`src/rtl/risc16_pkg.sv`:
```
// Shared types for the risc16 core pipeline: EX->MEM task, MEM->WB task and
// the MEM stage state encoding.
package risc16_pkg;

    localparam int XLEN    = 16;
    localparam int REG_A_W = 3;

    typedef struct packed {
        logic               valid;
        logic               mem_rd;
        logic               mem_wr;
        logic               wb_en;
        logic [REG_A_W-1:0] wb_addr;
        logic [XLEN-1:0]    st_data;
    } id_res_t;

    typedef struct packed {
        id_res_t         id_res;
        logic [XLEN-1:0] alu_res;
    } mem_task_t;

    typedef struct packed {
        logic               valid;
        logic               wb_en;
        logic [REG_A_W-1:0] wb_addr;
        logic [XLEN-1:0]    wb_data;
    } wb_task_t;

    typedef enum logic [0:0] {
        IDLE   = 1'b0,
        ACCESS = 1'b1
    } mem_state_t;

    function automatic wb_task_t make_wb(input logic               wb_en,
                                         input logic [REG_A_W-1:0] wb_addr,
                                         input logic [XLEN-1:0]    wb_data);
        wb_task_t t;
        t.valid   = 1'b1;
        t.wb_en   = wb_en;
        t.wb_addr = wb_addr;
        t.wb_data = wb_data;
        return t;
    endfunction

endpackage

```
`src/rtl/stage_mem.sv`:
```
// MEM stage of the risc16 core: issues LW/SW on a word-addressed data bus with
// arbitrary wait states, stalls EX while busy, and forwards results to WB.
module stage_mem
    import risc16_pkg::*;
#(
    parameter int ADDR_W         = 16,
    parameter int TIMEOUT_CYCLES = 64
) (
    input  logic              clk_i,
    input  logic              rst_i,
    input  mem_task_t         task_i,
    output logic              stall_o,
    output wb_task_t          wb_o,
    output logic              dmem_req_o,
    output logic              dmem_we_o,
    output logic [ADDR_W-1:0] dmem_addr_o,
    output logic [XLEN-1:0]   dmem_wdata_o,
    input  logic [XLEN-1:0]   dmem_rdata_i,
    input  logic              dmem_ack_i,
    output logic              bus_err_o
);

    localparam int           CNT_W     = (TIMEOUT_CYCLES > 2) ? $clog2(TIMEOUT_CYCLES) : 1;
    localparam logic         TMO_EN    = (TIMEOUT_CYCLES != 0);
    localparam logic [CNT_W-1:0] TMO_LIMIT = CNT_W'(TIMEOUT_CYCLES - 1);

    mem_state_t          state_r;
    mem_state_t          state_n_s;
    logic [ADDR_W-1:0]   addr_r;
    logic [XLEN-1:0]     wdata_r;
    logic [XLEN-1:0]     alu_r;
    logic                we_r;
    logic                wb_en_r;
    logic [REG_A_W-1:0]  wb_addr_r;
    logic [CNT_W-1:0]    tmo_cnt_r;
    logic                req_r;
    logic                bus_err_r;
    wb_task_t            wb_r;
    wb_task_t            wb_n_s;
    logic                stall_s;
    logic                capture_s;
    logic                err_set_s;
    logic                mem_op_s;
    logic                tmo_hit_s;
    logic                access_s;

    assign mem_op_s  = task_i.id_res.mem_rd | task_i.id_res.mem_wr;
    assign access_s  = (state_r == ACCESS);
    assign tmo_hit_s = TMO_EN & access_s & (tmo_cnt_r == TMO_LIMIT);

    // Next-state, stall and next write-back task; ack takes priority over timeout.
    always_comb begin
        state_n_s = state_r;
        stall_s   = 1'b0;
        capture_s = 1'b0;
        err_set_s = 1'b0;
        wb_n_s    = '0;
        case (state_r)
            IDLE: begin
                if (task_i.id_res.valid && mem_op_s) begin
                    stall_s   = 1'b1;
                    capture_s = 1'b1;
                    state_n_s = ACCESS;
                end else if (task_i.id_res.valid) begin
                    wb_n_s = make_wb(task_i.id_res.wb_en, task_i.id_res.wb_addr, task_i.alu_res);
                end else begin
                    wb_n_s = '0;
                end
            end
            ACCESS: begin
                if (dmem_ack_i) begin
                    state_n_s = IDLE;
                    wb_n_s    = make_wb(wb_en_r, wb_addr_r, we_r ? alu_r : dmem_rdata_i);
                end else if (tmo_hit_s) begin
                    state_n_s = IDLE;
                    err_set_s = 1'b1;
                    wb_n_s    = make_wb(1'b0, wb_addr_r, 16'h0000);
                end else begin
                    stall_s = 1'b1;
                end
            end
            default: begin
                state_n_s = IDLE;
            end
        endcase
    end

    // State, request, error flag and write-back output registers.
    always_ff @(posedge clk_i or posedge rst_i) begin
        if (rst_i) begin
            state_r   <= IDLE;
            req_r     <= 1'b0;
            bus_err_r <= 1'b0;
            wb_r      <= '0;
        end else begin
            state_r <= state_n_s;
            wb_r    <= wb_n_s;
            if (capture_s) begin
                req_r <= 1'b1;
            end else if (access_s && (dmem_ack_i || tmo_hit_s)) begin
                req_r <= 1'b0;
            end
            if (err_set_s) begin
                bus_err_r <= 1'b1;
            end
        end
    end

    // Access capture registers: held stable on the bus for the whole access.
    // A store never writes the register file, so its wb_en is cleared here.
    always_ff @(posedge clk_i or posedge rst_i) begin
        if (rst_i) begin
            addr_r    <= '0;
            wdata_r   <= 16'h0000;
            alu_r     <= 16'h0000;
            we_r      <= 1'b0;
            wb_en_r   <= 1'b0;
            wb_addr_r <= 3'd0;
        end else if (capture_s) begin
            addr_r    <= ADDR_W'(task_i.alu_res);
            wdata_r   <= task_i.id_res.st_data;
            alu_r     <= task_i.alu_res;
            we_r      <= task_i.id_res.mem_wr;
            wb_en_r   <= task_i.id_res.wb_en & ~task_i.id_res.mem_wr;
            wb_addr_r <= task_i.id_res.wb_addr;
        end
    end

    // Wait-state counter: zeroed on entry to ACCESS, counts cycles without ack.
    always_ff @(posedge clk_i or posedge rst_i) begin
        if (rst_i) begin
            tmo_cnt_r <= '0;
        end else if (capture_s) begin
            tmo_cnt_r <= '0;
        end else if (access_s && !dmem_ack_i) begin
            tmo_cnt_r <= tmo_cnt_r + CNT_W'(1);
        end
    end

    assign stall_o      = stall_s;
    assign wb_o         = wb_r;
    assign dmem_req_o   = req_r;
    assign dmem_we_o    = we_r;
    assign dmem_addr_o  = addr_r;
    assign dmem_wdata_o = wdata_r;
    assign bus_err_o    = bus_err_r;

endmodule

```
`config.mk`:
```
export PLATFORM = ihp-sg13g2
export DESIGN_NAME = stage_mem
export DESIGN_NICKNAME = d
export VERILOG_FILES = /design/src/rtl/risc16_pkg.sv /design/src/rtl/stage_mem.sv
export SDC_FILE = /design/constraint.sdc
export NUM_CORES = 1
export LEC_CHECK = 0
export ABC_CLOCK_PERIOD_IN_PS = 4100
export BUFFER_PORTS_ARGS = -buffer_cell sg13g2_buf_2
export CAP_MARGIN = 20
export CORE_AREA = 24 24 194 113
export CTS_CLUSTER_SIZE = 4
export DETAILED_ROUTE_END_ITERATION = 8
export DIE_AREA = 0 0 218 137
export HOLD_SLACK_MARGIN = 0.06
export PLACE_DENSITY = 0.62
export SYNTH_ARGS = -nofsm -noshare
export SYNTH_HDL_FRONTEND = slang
export SYNTH_SLANG_ARGS = --single-unit
```
`constraint.sdc`:
```
create_clock -name clk_i -period 4.1 [get_ports clk_i]
set_input_delay 0.205 -clock clk_i [delete_from_list [all_inputs] [get_ports clk_i]]
set_output_delay 0.205 -clock clk_i [all_outputs]
set_load 0.05 [all_outputs]
```
* After elaboration in Yosys (flattened, before gate mapping)
Cells that the tools add are included.
** Operators by class
- Mux-type cells :: 18
- Reduce and logical (&&, ||, !) cells :: 7
- Add/subtract/negate cells :: 1
- Bitwise operators :: 5
- Equality and inequality tests :: 1
** Operators by type and width (count)
- $mux 21 :: 4
- $pmux 21 s2 :: 1
- $mux 16 :: 1
- $mux 6 :: 2
- $mux 1 :: 9
- $add 6x1->6 const B :: 1
- $eq 6x6->1 const B :: 1
- $reduce_bool 2->1 :: 2
- $logic_and 1x1->1 :: 3
- $and 1x1->1 :: 2
- $not 1->1 :: 2
- $pmux 1 s2 :: 1
- $logic_not 1->1 :: 1
- $logic_or 1x1->1 :: 1
- $or 1x1->1 :: 1
** Word-level totals
- Output and inout bits :: 57
- Logic and storage cells :: 45
- Bits in registers :: 67
- Bits of input ports :: 58

* Longest topological paths before layout
Gate-level depths: netlist of run 1.
- Depth after elaboration :: 6
- Depth in mapped cells :: 5
- Gate-level depth less buffers :: 3

* Least setup slack after synthesis of run 1
OpenSTA, ideal clock, no wires.
- Path type :: input-to-output
- Start point :: in task_i[38] (netlist bit)
- End point :: out stall_o
- Data required time :: 3.895 ns
- Stages on the path :: 5
- Path buffers :: 2
- Arrival time :: 0.801 ns
- Path slack :: 3.094 ns
- Path through :: nor2b_2 -> buf_8 -> and2_1 -> buf_2 -> or2_1
** Between the ends
- Cells in the longest elaborated chain, start to end :: 3
** RTL lines
- start: declaration :: line stage_mem.sv:11 : input mem_task_t task_i,
- $logic_and 1x1->1 :: line stage_mem.sv:60 : if (task_i.id_res.valid && mem_op_s) begin
- $mux 1 :: line stage_mem.sv:60
- $pmux 1 s2 :: line stage_mem.sv:58 : case (state_r)
- end: declaration :: line stage_mem.sv:12 : output logic stall_o,
No other way between the ends.

==> impl_metrics.env, run 1 <==
export IMPL_synth_top_area_frac=0.608
export IMPL_antenna_found_initial=0
export IMPL_dpl_hpwl_um=10100
export IMPL_filler_cell_count=784
export IMPL_htreeDepth=4
export IMPL_drc=0
export IMPL_synth_cells=245
export IMPL_finClkSkew_ns=0.00587
export IMPL_cts_tree="done"
export IMPL_drtIter0Drc=113
export IMPL_slew_limit_headroom=0.860
export IMPL_clk_pin_slew_ns=0.03
export IMPL_layout_min_cycle_time_ns=1.42
export IMPL_routed_via_density=5.70
export IMPL_whs_ns=0.0912
export IMPL_syn2layout_area_growth_pct=32.7
export IMPL_cp_top_family="buffers and inverters"
export IMPL_tap_cells=0
export IMPL_routed_via_count=2287
export IMPL_chipWidth_um=218
export IMPL_ir_drop_v=0.00624
export IMPL_whs_path_depth=3
export IMPL_synth_cell_types=30
export IMPL_layout_drive_gt1_share=0.354
export IMPL_clock_latency_ns=0.29
export IMPL_diodes=0
export IMPL_endpoint_kind="flip-flop"
export IMPL_finalSetupTns_ns=0
export IMPL_dr_pass1_iters=4
export IMPL_power_total_mw=2.35
export IMPL_post_cts_resized=0
export IMPL_yosysWarnings=1
export IMPL_place_area_um2=6340
export IMPL_cts_buffers=17
export IMPL_required_ns=4.26
export IMPL_path_buf_inv=4
export IMPL_grt_pass1_vias=2497
export IMPL_drv_cap=0
export IMPL_fmax_mhz=703
export IMPL_yosysSeqAreaShare=0.608
export IMPL_grt_max_degree=17
export IMPL_grt_overflow=0
export IMPL_postCtsSetupRepairBufs=0
export IMPL_grt_pass1_wl_um=18600
export IMPL_reg2reg_depth=7
export IMPL_die_area_um2=29900
export IMPL_numPortBuffers=114
export IMPL_drv_fanout=1
export IMPL_p_leak_nw=495
export IMPL_crit_slowest_cell="dfrbpq_1"
export IMPL_cp_cell_sequence="nor2b_2, buf_1, buf_1, buf_1, buf_1, nand3_1, o21ai_1"
export IMPL_ys_top_cells_by_count="dfrbpq_1 (67), mux2_1 (31), o21ai_1 (25), a21oi_1 (24), nand3_1 (23)"
export IMPL_yosys_area_top_type="dfrbpq_1"
export IMPL_metal4_length_um=238
export IMPL_grt_total_usage=0.0567
export IMPL_synthesis_area_um2=5400
export IMPL_crit_fanout=8
export IMPL_coreArea_um2=14100
export IMPL_worstMarginPinSlew_ns=0.350
export IMPL_wl_per_cell_um=31.2
export IMPL_syn_mean_instance_area_um2=22.0
export IMPL_maxSlewViolCount=0
export IMPL_ant_nets=0
export IMPL_wl_metal3_um=4720
export IMPL_clock_path_buffers=2
export IMPL_dr_max_layer_used="Metal4"
export IMPL_status="complete, but fails checks"
export IMPL_root_buffer="buf_8"
export IMPL_slowest_delay_ns=0.23
export IMPL_hp_class="input pin to flip-flop"
export IMPL_pin_count=115
export IMPL_ys_top_cells_by_area="dfrbpq_1 (61%), mux2_1 (10%), o21ai_1 (4.2%)"
export IMPL_fp_row_count=22
export IMPL_setup_violations=0
export IMPL_power_density_nw_per_um2=328
export IMPL_stdcell_area_um2=7170
export IMPL_synth_ff_type="dfrbpq_1"
export IMPL_fin_crit_sh=0.347
export IMPL_critPathLaunchType="flip-flop"
export IMPL_critPathArrivalTime_ns=1.58
export IMPL_metal2Wirelength_um=7550
export IMPL_violations="fanout limit"
export IMPL_rsz0062_at_grt="false"
export IMPL_initial_core_util=0.382
export IMPL_hold_buffers=0
export IMPL_syn_nets=303
export IMPL_drt_wl_total_um=12500
export IMPL_path_common_cell="buf_1"
export IMPL_gp_congestion=0.544
export IMPL_yosysMostFrequentCell="dfrbpq_1"
export IMPL_ys_ff_latch=67
export IMPL_hold_viol_final=0
export IMPL_cp_depth=7
export IMPL_fin_nets=448
export IMPL_cts_sinks=67
export IMPL_path_class="flip-flop to flip-flop"
export IMPL_fp_dieH_um=137
-- layout by cell type, fill, tap and decap left out, drive strengths merged --
cell type / instances
nand3: 23
and2: 17
and3: 2
nand2: 7
nand2b: 2
nor4: 1
or3: 1
a21oi: 24
mux2: 36
or2: 2
a21o: 3
nor2b: 3
xor2: 1
nand4: 2
nor2: 3
buf: 158
dfrbpq: 67
o21ai: 25
xnor2: 1
inv: 21
nand3b: 2
-- worst paths after layout --
check / start / endpoint / slack [ns]
min in group asynchronous: rst_i / wb_o[20] / 0.27
min reg2reg: bus_err_o / bus_err_o / 0.29
max: access_s / wb_o[15] / 2.68
min: task_i[7] / wb_o[7] / 0.09
max reg2reg: access_s / wb_o[15] / 2.68
max in group asynchronous: rst_i / wb_o[3] / 3.05
-- cells by family (layout without fill, tap and decap cells) --
| kind of cell | count (synthesis) | after routing | synth area share |
|---|---|---|---|
| flip-flops | 67 | 67 | 0.608 |
| buffers and inverters | 23 | 179 | 0.0608 |
| AND/OR/NAND/NOR | 65 | 65 | 0.114 |
| XOR/XNOR | 2 | 2 | 0.00538 |
| AO/OA/AOI/OAI | 52 | 52 | 0.0894 |
| multiplexers | 36 | 36 | 0.123 |
-- worst register-to-register path, stage by stage, from the launching register on --
cell and delay, ns:
dfrbpq_1 0.23, nor2b_2 0.10, buf_1 0.18, buf_1 0.19
buf_1 0.18, buf_1 0.21, nand3_1 0.13, o21ai_1 0.06
-- registers in the layout, indices dropped and copies added (netlist names) --
register,cells
tmo_cnt_r,6
wb_en_r,1
wb_o,21
wb_addr_r,3
bus_err_o,1
access_s,1
dmem_req_o,1
alu_r,16
dmem_wdata_o,16
dmem_we_o,1
-- where the power goes --
| group | internal [mW] | switching (mW) |
|---|---|---|
| Sequential | 1.04 | 0.0474 |
| Combinational | 0.157 | 0.286 |
| Clock | 0.592 | 0.235 |
| Total | 1.78 | 0.569 |
-- routing by layer --
metal,vias to the layer above,global-route usage
Metal3,44,0.0820
Metal5,-,0
Metal1,1207,-
Metal2,1036,0.152
Metal4,0,0
-- area by class of cell --
cell class	count	area (µm²)	area share
Clock buffer	17	749	0.105
Sequential cell	67	3280	0.458
Multi-Input combinational cell	155	1790	0.249
Timing Repair Buffer	141	1230	0.172
Inverter	8	45.4	0.00633
Clock inverter	13	70.8	0.00988
-- metrics by stage --
stage	setup slack (ns)	utilization	instances
floorplan	2.52	-	245
global placement	2.68	0.449	371
detailed placement	2.60	0.449	371
CTS	2.69	0.507	401
global route	2.54	0.507	401
finish	2.68	0.507	401
No activity file was read; power rests on OpenSTA's default activity.
==> run 2: changes to the inputs <==
--- a/config.mk
+++ b/config.mk
@@ -5,7 +5,7 @@
 export SDC_FILE = /design/constraint.sdc
 export NUM_CORES = 1
 export LEC_CHECK = 0
-export ABC_CLOCK_PERIOD_IN_PS = 4100
+export ABC_CLOCK_PERIOD_IN_PS = 1500
 export BUFFER_PORTS_ARGS = -buffer_cell sg13g2_buf_2
 export CAP_MARGIN = 20
 export CORE_AREA = 24 24 194 113
==> constraint.sdc (replaced) <==
create_clock -name clk_i -period 1.5 [get_ports clk_i]
set_input_delay 0.075 -clock clk_i [delete_from_list [all_inputs] [get_ports clk_i]]
set_output_delay 0.075 -clock clk_i [all_outputs]
set_load 0.05 [all_outputs]
==> run 2 against run 1 <==
Effect of this change:
- the run still ends with fanout limit unresolved
- via count rose by 9.2%
- first-iteration DRC count increased by 8.8%
- critical path depth is the same
- power grew to 2.8 times the previous value
- combinational power rose to 3.0 times the previous value
- critical endpoint is now wb_o[3]
- core utilization increased by 6.6 points
- sequential power grew to 2.7 times the previous value
==> impl_metrics.env, run 2 (synthesis results as in run 1) <==
export IMPL_layout_drive_gt1_share=0.321
export IMPL_final_cell_mix="buf_2 (118), dfrbpq_1 (67), dlygate4sd3_1 (55), mux2_1 (31), o21ai_1 (25)"
export IMPL_drc=0
export IMPL_antenna_found_initial=0
export IMPL_layout_commonest_cell="buf_2"
export IMPL_grt_total_usage=0.0600
export IMPL_p_sw_mw=1.58
export IMPL_metal2Wirelength_um=8160
export IMPL_status="complete, but fails checks"
export IMPL_postCtsSetupRepairBufs=0
export IMPL_drt_wl_total_um=13500
export IMPL_maxSlewViolCount=0
export IMPL_pin_count=115
export IMPL_violations="fanout limit"
export IMPL_min_to="bus_err_o"
export IMPL_rrSetupSlack_ns=0.1
export IMPL_drtIter0Drc=123
export IMPL_clock_latency_ns=0.29
export IMPL_reg2reg_depth=6
export IMPL_cellInternalPower_mw=4.97
export IMPL_fin_cells=458
export IMPL_dp_cells=373
export IMPL_routed_via_density=5.45
export IMPL_dr_pass1_iters=4
export IMPL_root_buffer="buf_8"
export IMPL_whs_ns=0.102
export IMPL_fp_row_count=22
export IMPL_power_clock_fraction=0.345
export IMPL_metal4_length_um=230
export IMPL_seqPwrFrac=0.452
export IMPL_crit_path_start="task_i[36]"
export IMPL_whs_path_depth=4
export IMPL_grt_overflow=0
export IMPL_rsz0062_at_grt="false"
export IMPL_hp_start="dmem_ack_i"
export IMPL_path_class="input pin to flip-flop"
export IMPL_cts_tree="done"
export IMPL_postLayoutCoreUtil=0.573
export IMPL_critPathArrivalTime_ns=1.57
export IMPL_chipWidth_um=218
export IMPL_fmax_mhz=714
export IMPL_ir_drop_v=0.00956
export IMPL_wl_metal3_um=5070
export IMPL_grt_max_degree=17
export IMPL_timing_rr_end="wb_en_r"
export IMPL_p_leak_nw=458
export IMPL_r2r_start="access_s"
export IMPL_syn2layout_area_growth_pct=49.9
export IMPL_worstMarginPinSlew_ns=0.269
export IMPL_clk_pin_slew_ns=0.03
export IMPL_numPortBuffers=114
export IMPL_hold_viol_final=0
export IMPL_diodes=0
export IMPL_finalSetupTns_ns=0
export IMPL_grt_pass1_vias=2668
export IMPL_routed_via_count=2497
export IMPL_cts_buffers=17
export IMPL_coreArea_um2=14100
export IMPL_finClkSkew_ns=0.0107
export IMPL_setup_violations=0
export IMPL_dpl_hpwl_um=10500
export IMPL_crit_fanout=8
export IMPL_fin_crit_sh=0.934
export IMPL_critPathLaunchType="input pin"
export IMPL_required_ns=1.67
export IMPL_initial_core_util=0.382
export IMPL_drv_fanout=1
export IMPL_hp_class="input pin to flip-flop"
export IMPL_cts_sinks=67
export IMPL_endpoint_kind="flip-flop"
export IMPL_slew_limit_headroom=0.893
export IMPL_htreeDepth=4
export IMPL_switching_share=0.242
export IMPL_power_density_nw_per_um2=810
export IMPL_drv_cap=0
export IMPL_die_area_um2=29900
export IMPL_pwr_share_comb=0.203
export IMPL_ant_nets=0
export IMPL_gp_congestion=0.537
export IMPL_fp_dieH_um=137
export IMPL_grt_pass1_wl_um=20000
export IMPL_fin_nets=505
export IMPL_tap_cells=0
export IMPL_wl_per_cell_um=29.4
export IMPL_largest_reg_flops=21
export IMPL_clock_path_buffers=2
export IMPL_layout_min_cycle_time_ns=1.40
[run 2: cell count changes in the layout (fill, tap and decap cells not counted), sizes merged]
cell / before / now
dlygate4sd3: 0 / 55
buf: 158 / 160
[run 2: routing by layer]
layer | up-vias | track usage | share of wire
Metal1 | 1324 | - | -
Metal2 | 1125 | 0.164 | 0.61
Metal3 | 48 | 0.0842 | 0.38
Metal4 | 0 | 0.000871 | 0.017
Metal5 | - | 0 | 0
[run 2: how the worst max path moves through the flow]
| stage | to | slack [ns] | cells after the start |
|---|---|---|---|
| after floorplan | access_s | 0.05 | 1 |
| after global placement | wb_o[2] | 0.40 | 6 |
| after detailed placement | wb_o[1] | 0.35 | 6 |
| after CTS | wb_o[8] | 0.10 | 6 |
| after global routing | wb_en_r | 0.02 | 6 |
| final | wb_o[3] | 0.1 | 7 |
[run 2: worst max-delay path: stages]
cell and delay [ns]:
dlygate4sd3_1 0.37, buf_2 0.10, nor2_1 0.23, buf_1 0.25, nand3_1 0.12, o21ai_1 0.05, dlygate4sd3_1 0.38
[run 2: final cells by class]
| cell class | instances | area, µm² |
|---|---|---|
| clock buffer | 17 | 749 |
| inverter | 8 | 45.4 |
| multi-input combinational | 155 | 1790 |
| clock inverter | 13 | 70.8 |
| timing repair buffer | 198 | 2160 |
| sequential | 67 | 3280 |
| fill | 707 | 6040 |
[run 2: timing repair]
| action | CTS | global route |
|---|---|---|
| gates resized for setup | 0 | 1 |
| setup endpoints to repair | 0 | 2 |
| endpoints found under the hold margin | 57 | 0 |
| hold buffers | 55 | 0 |
[run 2: per-stage QoR]
stage | power, mW | instance area, µm² | worst slack, ns
after floorplan | 3.84 | 5400 | 0.0462
after global placement | 4.19 | 6370 | 0.402
after detailed placement | 4.22 | 6370 | 0.351
after CTS | 6.60 | 8090 | 0.102
after global routing | 6.78 | 8090 | 0.0187
final | 6.55 | 8090 | 0.0997
[run 2: power by group through the flow]
stage	Combinational [mW]	Clock [mW]	Sequential, mW
floorplan	0.436	0	3.40
global placement	1.22	0	2.97
detailed placement	1.24	0	2.98
CTS	1.34	2.29	2.96
global route	1.41	2.37	2.99
finish	1.33	2.26	2.96
==> run 3: changes to the inputs <==
--- a/config.mk
+++ b/config.mk
@@ -8,12 +8,13 @@
 export ABC_CLOCK_PERIOD_IN_PS = 1500
 export BUFFER_PORTS_ARGS = -buffer_cell sg13g2_buf_2
 export CAP_MARGIN = 20
-export CORE_AREA = 24 24 194 113
+export CORE_AREA = 22 22 192 111
 export CTS_CLUSTER_SIZE = 4
 export DETAILED_ROUTE_END_ITERATION = 8
-export DIE_AREA = 0 0 218 137
+export DIE_AREA = 0 0 214 133
 export HOLD_SLACK_MARGIN = 0.06
 export PLACE_DENSITY = 0.62
+export SETUP_SLACK_MARGIN = 0.2
 export SYNTH_ARGS = -nofsm -noshare
 export SYNTH_HDL_FRONTEND = slang
 export SYNTH_SLANG_ARGS = --single-unit
==> run 3 against run 2 <==
Effect of this change:
- the run still ends with fanout limit unresolved
- sequential power hardly changed
- critical path depth decreased by 2
- power increased by 0.55%
- core utilization is 2.3 points lower
- via count up 2.4%
- critical path type is now flip-flop to flip-flop
- clock-buffer cell count is the same
- flip-flop and latch count did not move
- cell count rose by 1.1%
- worst setup slack better by 0.17 ns
- clock power hardly changed
- sequential share of layout area decreased by 0.17 points
==> impl_metrics.env, run 3 (synthesis results as in run 1) <==
export IMPL_status="complete, but fails checks"
export IMPL_violations="fanout limit"
export IMPL_syn2layout_area_growth_pct=50.6
export IMPL_routed_via_count=2556
export IMPL_pin_count=115
export IMPL_drtIter0Drc=62
export IMPL_drv_cap=0
export IMPL_coreArea_um2=14800
export IMPL_crit_path_start="dmem_we_o"
export IMPL_fp_row_count=23
export IMPL_whs_ns=0.0665
export IMPL_htreeDepth=4
export IMPL_grt_pass1_wl_um=20800
export IMPL_p_leak_nw=493
export IMPL_slew_limit_headroom=0.861
export IMPL_ant_nets=0
export IMPL_diodes=0
export IMPL_numPortBuffers=114
export IMPL_critPathLaunchType="flip-flop"
export IMPL_routed_via_density=5.52
export IMPL_wl_metal3_um=7080
export IMPL_metal2Wirelength_um=6830
export IMPL_wl_per_cell_um=30.2
export IMPL_place_ws_ns=0.376
export IMPL_layout_min_cycle_time_ns=1.23
export IMPL_setup_violations=0
export IMPL_root_buffer="buf_8"
export IMPL_die_area_um2=28500
export IMPL_drv_fanout=1
export IMPL_grt_pass1_vias=2925
export IMPL_grt_max_degree=17
export IMPL_layout_drive_gt1_share=0.322
export IMPL_final_cell_mix="buf_2 (120), dfrbpq_1 (67), dlygate4sd3_1 (55), mux2_1 (31), buf_1 (28)"
export IMPL_tap_cells=0
export IMPL_layout_commonest_cell="buf_2"
export IMPL_dr_pass1_iters=4
export IMPL_rsz0062_at_grt="true"
export IMPL_power_total_mw=6.59
export IMPL_worst_slack_ns=0.271
export IMPL_largest_reg_flops=21
export IMPL_ir_drop_v=0.0127
export IMPL_required_ns=1.68
export IMPL_fmax_mhz=814
export IMPL_gp_congestion=0.562
export IMPL_drc=0
export IMPL_hold_viol_final=0
export IMPL_clock_latency_ns=0.29
export IMPL_cts_buffers=17
export IMPL_stdcell_area_um2=8130
export IMPL_chipWidth_um=214
export IMPL_finalSetupTns_ns=0
export IMPL_clk_pin_slew_ns=0.03
export IMPL_fin_crit_sh=0.819
export IMPL_grt_total_usage=0.0672
export IMPL_place_area_um2=6400
export IMPL_worstMarginPinSlew_ns=0.348
export IMPL_drt_wl_total_um=14000
export IMPL_cts_sinks=67
export IMPL_dpl_hpwl_um=10300
export IMPL_fin_nets=510
export IMPL_antenna_found_initial=0
export IMPL_r2r_start="dmem_we_o"
export IMPL_grt_overflow=0
export IMPL_initial_core_util=0.365
export IMPL_endpoint_kind="flip-flop"
export IMPL_cts_tree="done"
export IMPL_hp_class="input pin to asynchronous set/reset pin"
export IMPL_clock_path_buffers=2
export IMPL_filler_cell_count=781
export IMPL_maxSlewViolCount=0
export IMPL_dr_max_layer_used="Metal4"
export IMPL_finClkSkew_ns=0.00574
export IMPL_crit_fanout=7
export IMPL_path_class="flip-flop to flip-flop"
export IMPL_metal4_length_um=50
export IMPL_power_density_nw_per_um2=811
export IMPL_fp_dieH_um=133
export IMPL_critPathArrivalTime_ns=1.40
-- run 3: final timing paths --
check | endpoint | slack [ns] | cells after the start
min in group clk_i | bus_err_o | 0.12 | 4
max | wb_o[12] | 0.27 | 5
min | wb_o[15] | 0.07 | 2
max reg2reg | wb_o[12] | 0.27 | 5
min reg2reg | bus_err_o | 0.28 | 1
max in group asynchronous | dmem_wdata_o[10] | 0.95 | 4
-- run 3: layer usage --
metal | vias up | global-route usage
Metal1 | 1334 | -
Metal2 | 1203 | 0.152
Metal3 | 19 | 0.120
Metal4 | 0 | 0.000318
Metal5 | - | 0
-- run 3: through the flow --
stage	cells	utilization
finish	463	0.550
global route	463	0.550
CTS	462	0.549
detailed placement	377	0.433
global placement	377	0.433
floorplan	245	-
-- run 3: timing repair --
item                                    in CTS  in global routing
hold buffers                                55                  0
gates resized for setup                      0                  3
endpoints found under the setup margin       0                  6
setup buffers                                0                  1
endpoints found under the hold margin       57                  0
-- run 3: final cells by class --
cell class,count,area [µm²],area share
Timing Repair Buffer,203,2190,0.269
Clock buffer,17,749,0.0922
Multi-Input combinational cell,155,1790,0.220
Sequential cell,67,3280,0.404
Inverter,8,47.2,0.00580
Clock inverter,13,70.8,0.00871
-- run 3: where the power goes --
group	total (mW)	switching, mW	internal (mW)
Sequential	2.97	0.141	2.83
Combinational	1.34	0.814	0.523
Clock	2.28	0.664	1.62
Total	6.59	1.62	4.97
-- run 3: critical path, cell delays in order (launching register included) --
cell and delay (ns):
dfrbpq_1 0.27, inv_2 0.13, buf_2 0.13, a21oi_1 0.10, o21ai_1 0.08, dlygate4sd3_1 0.39
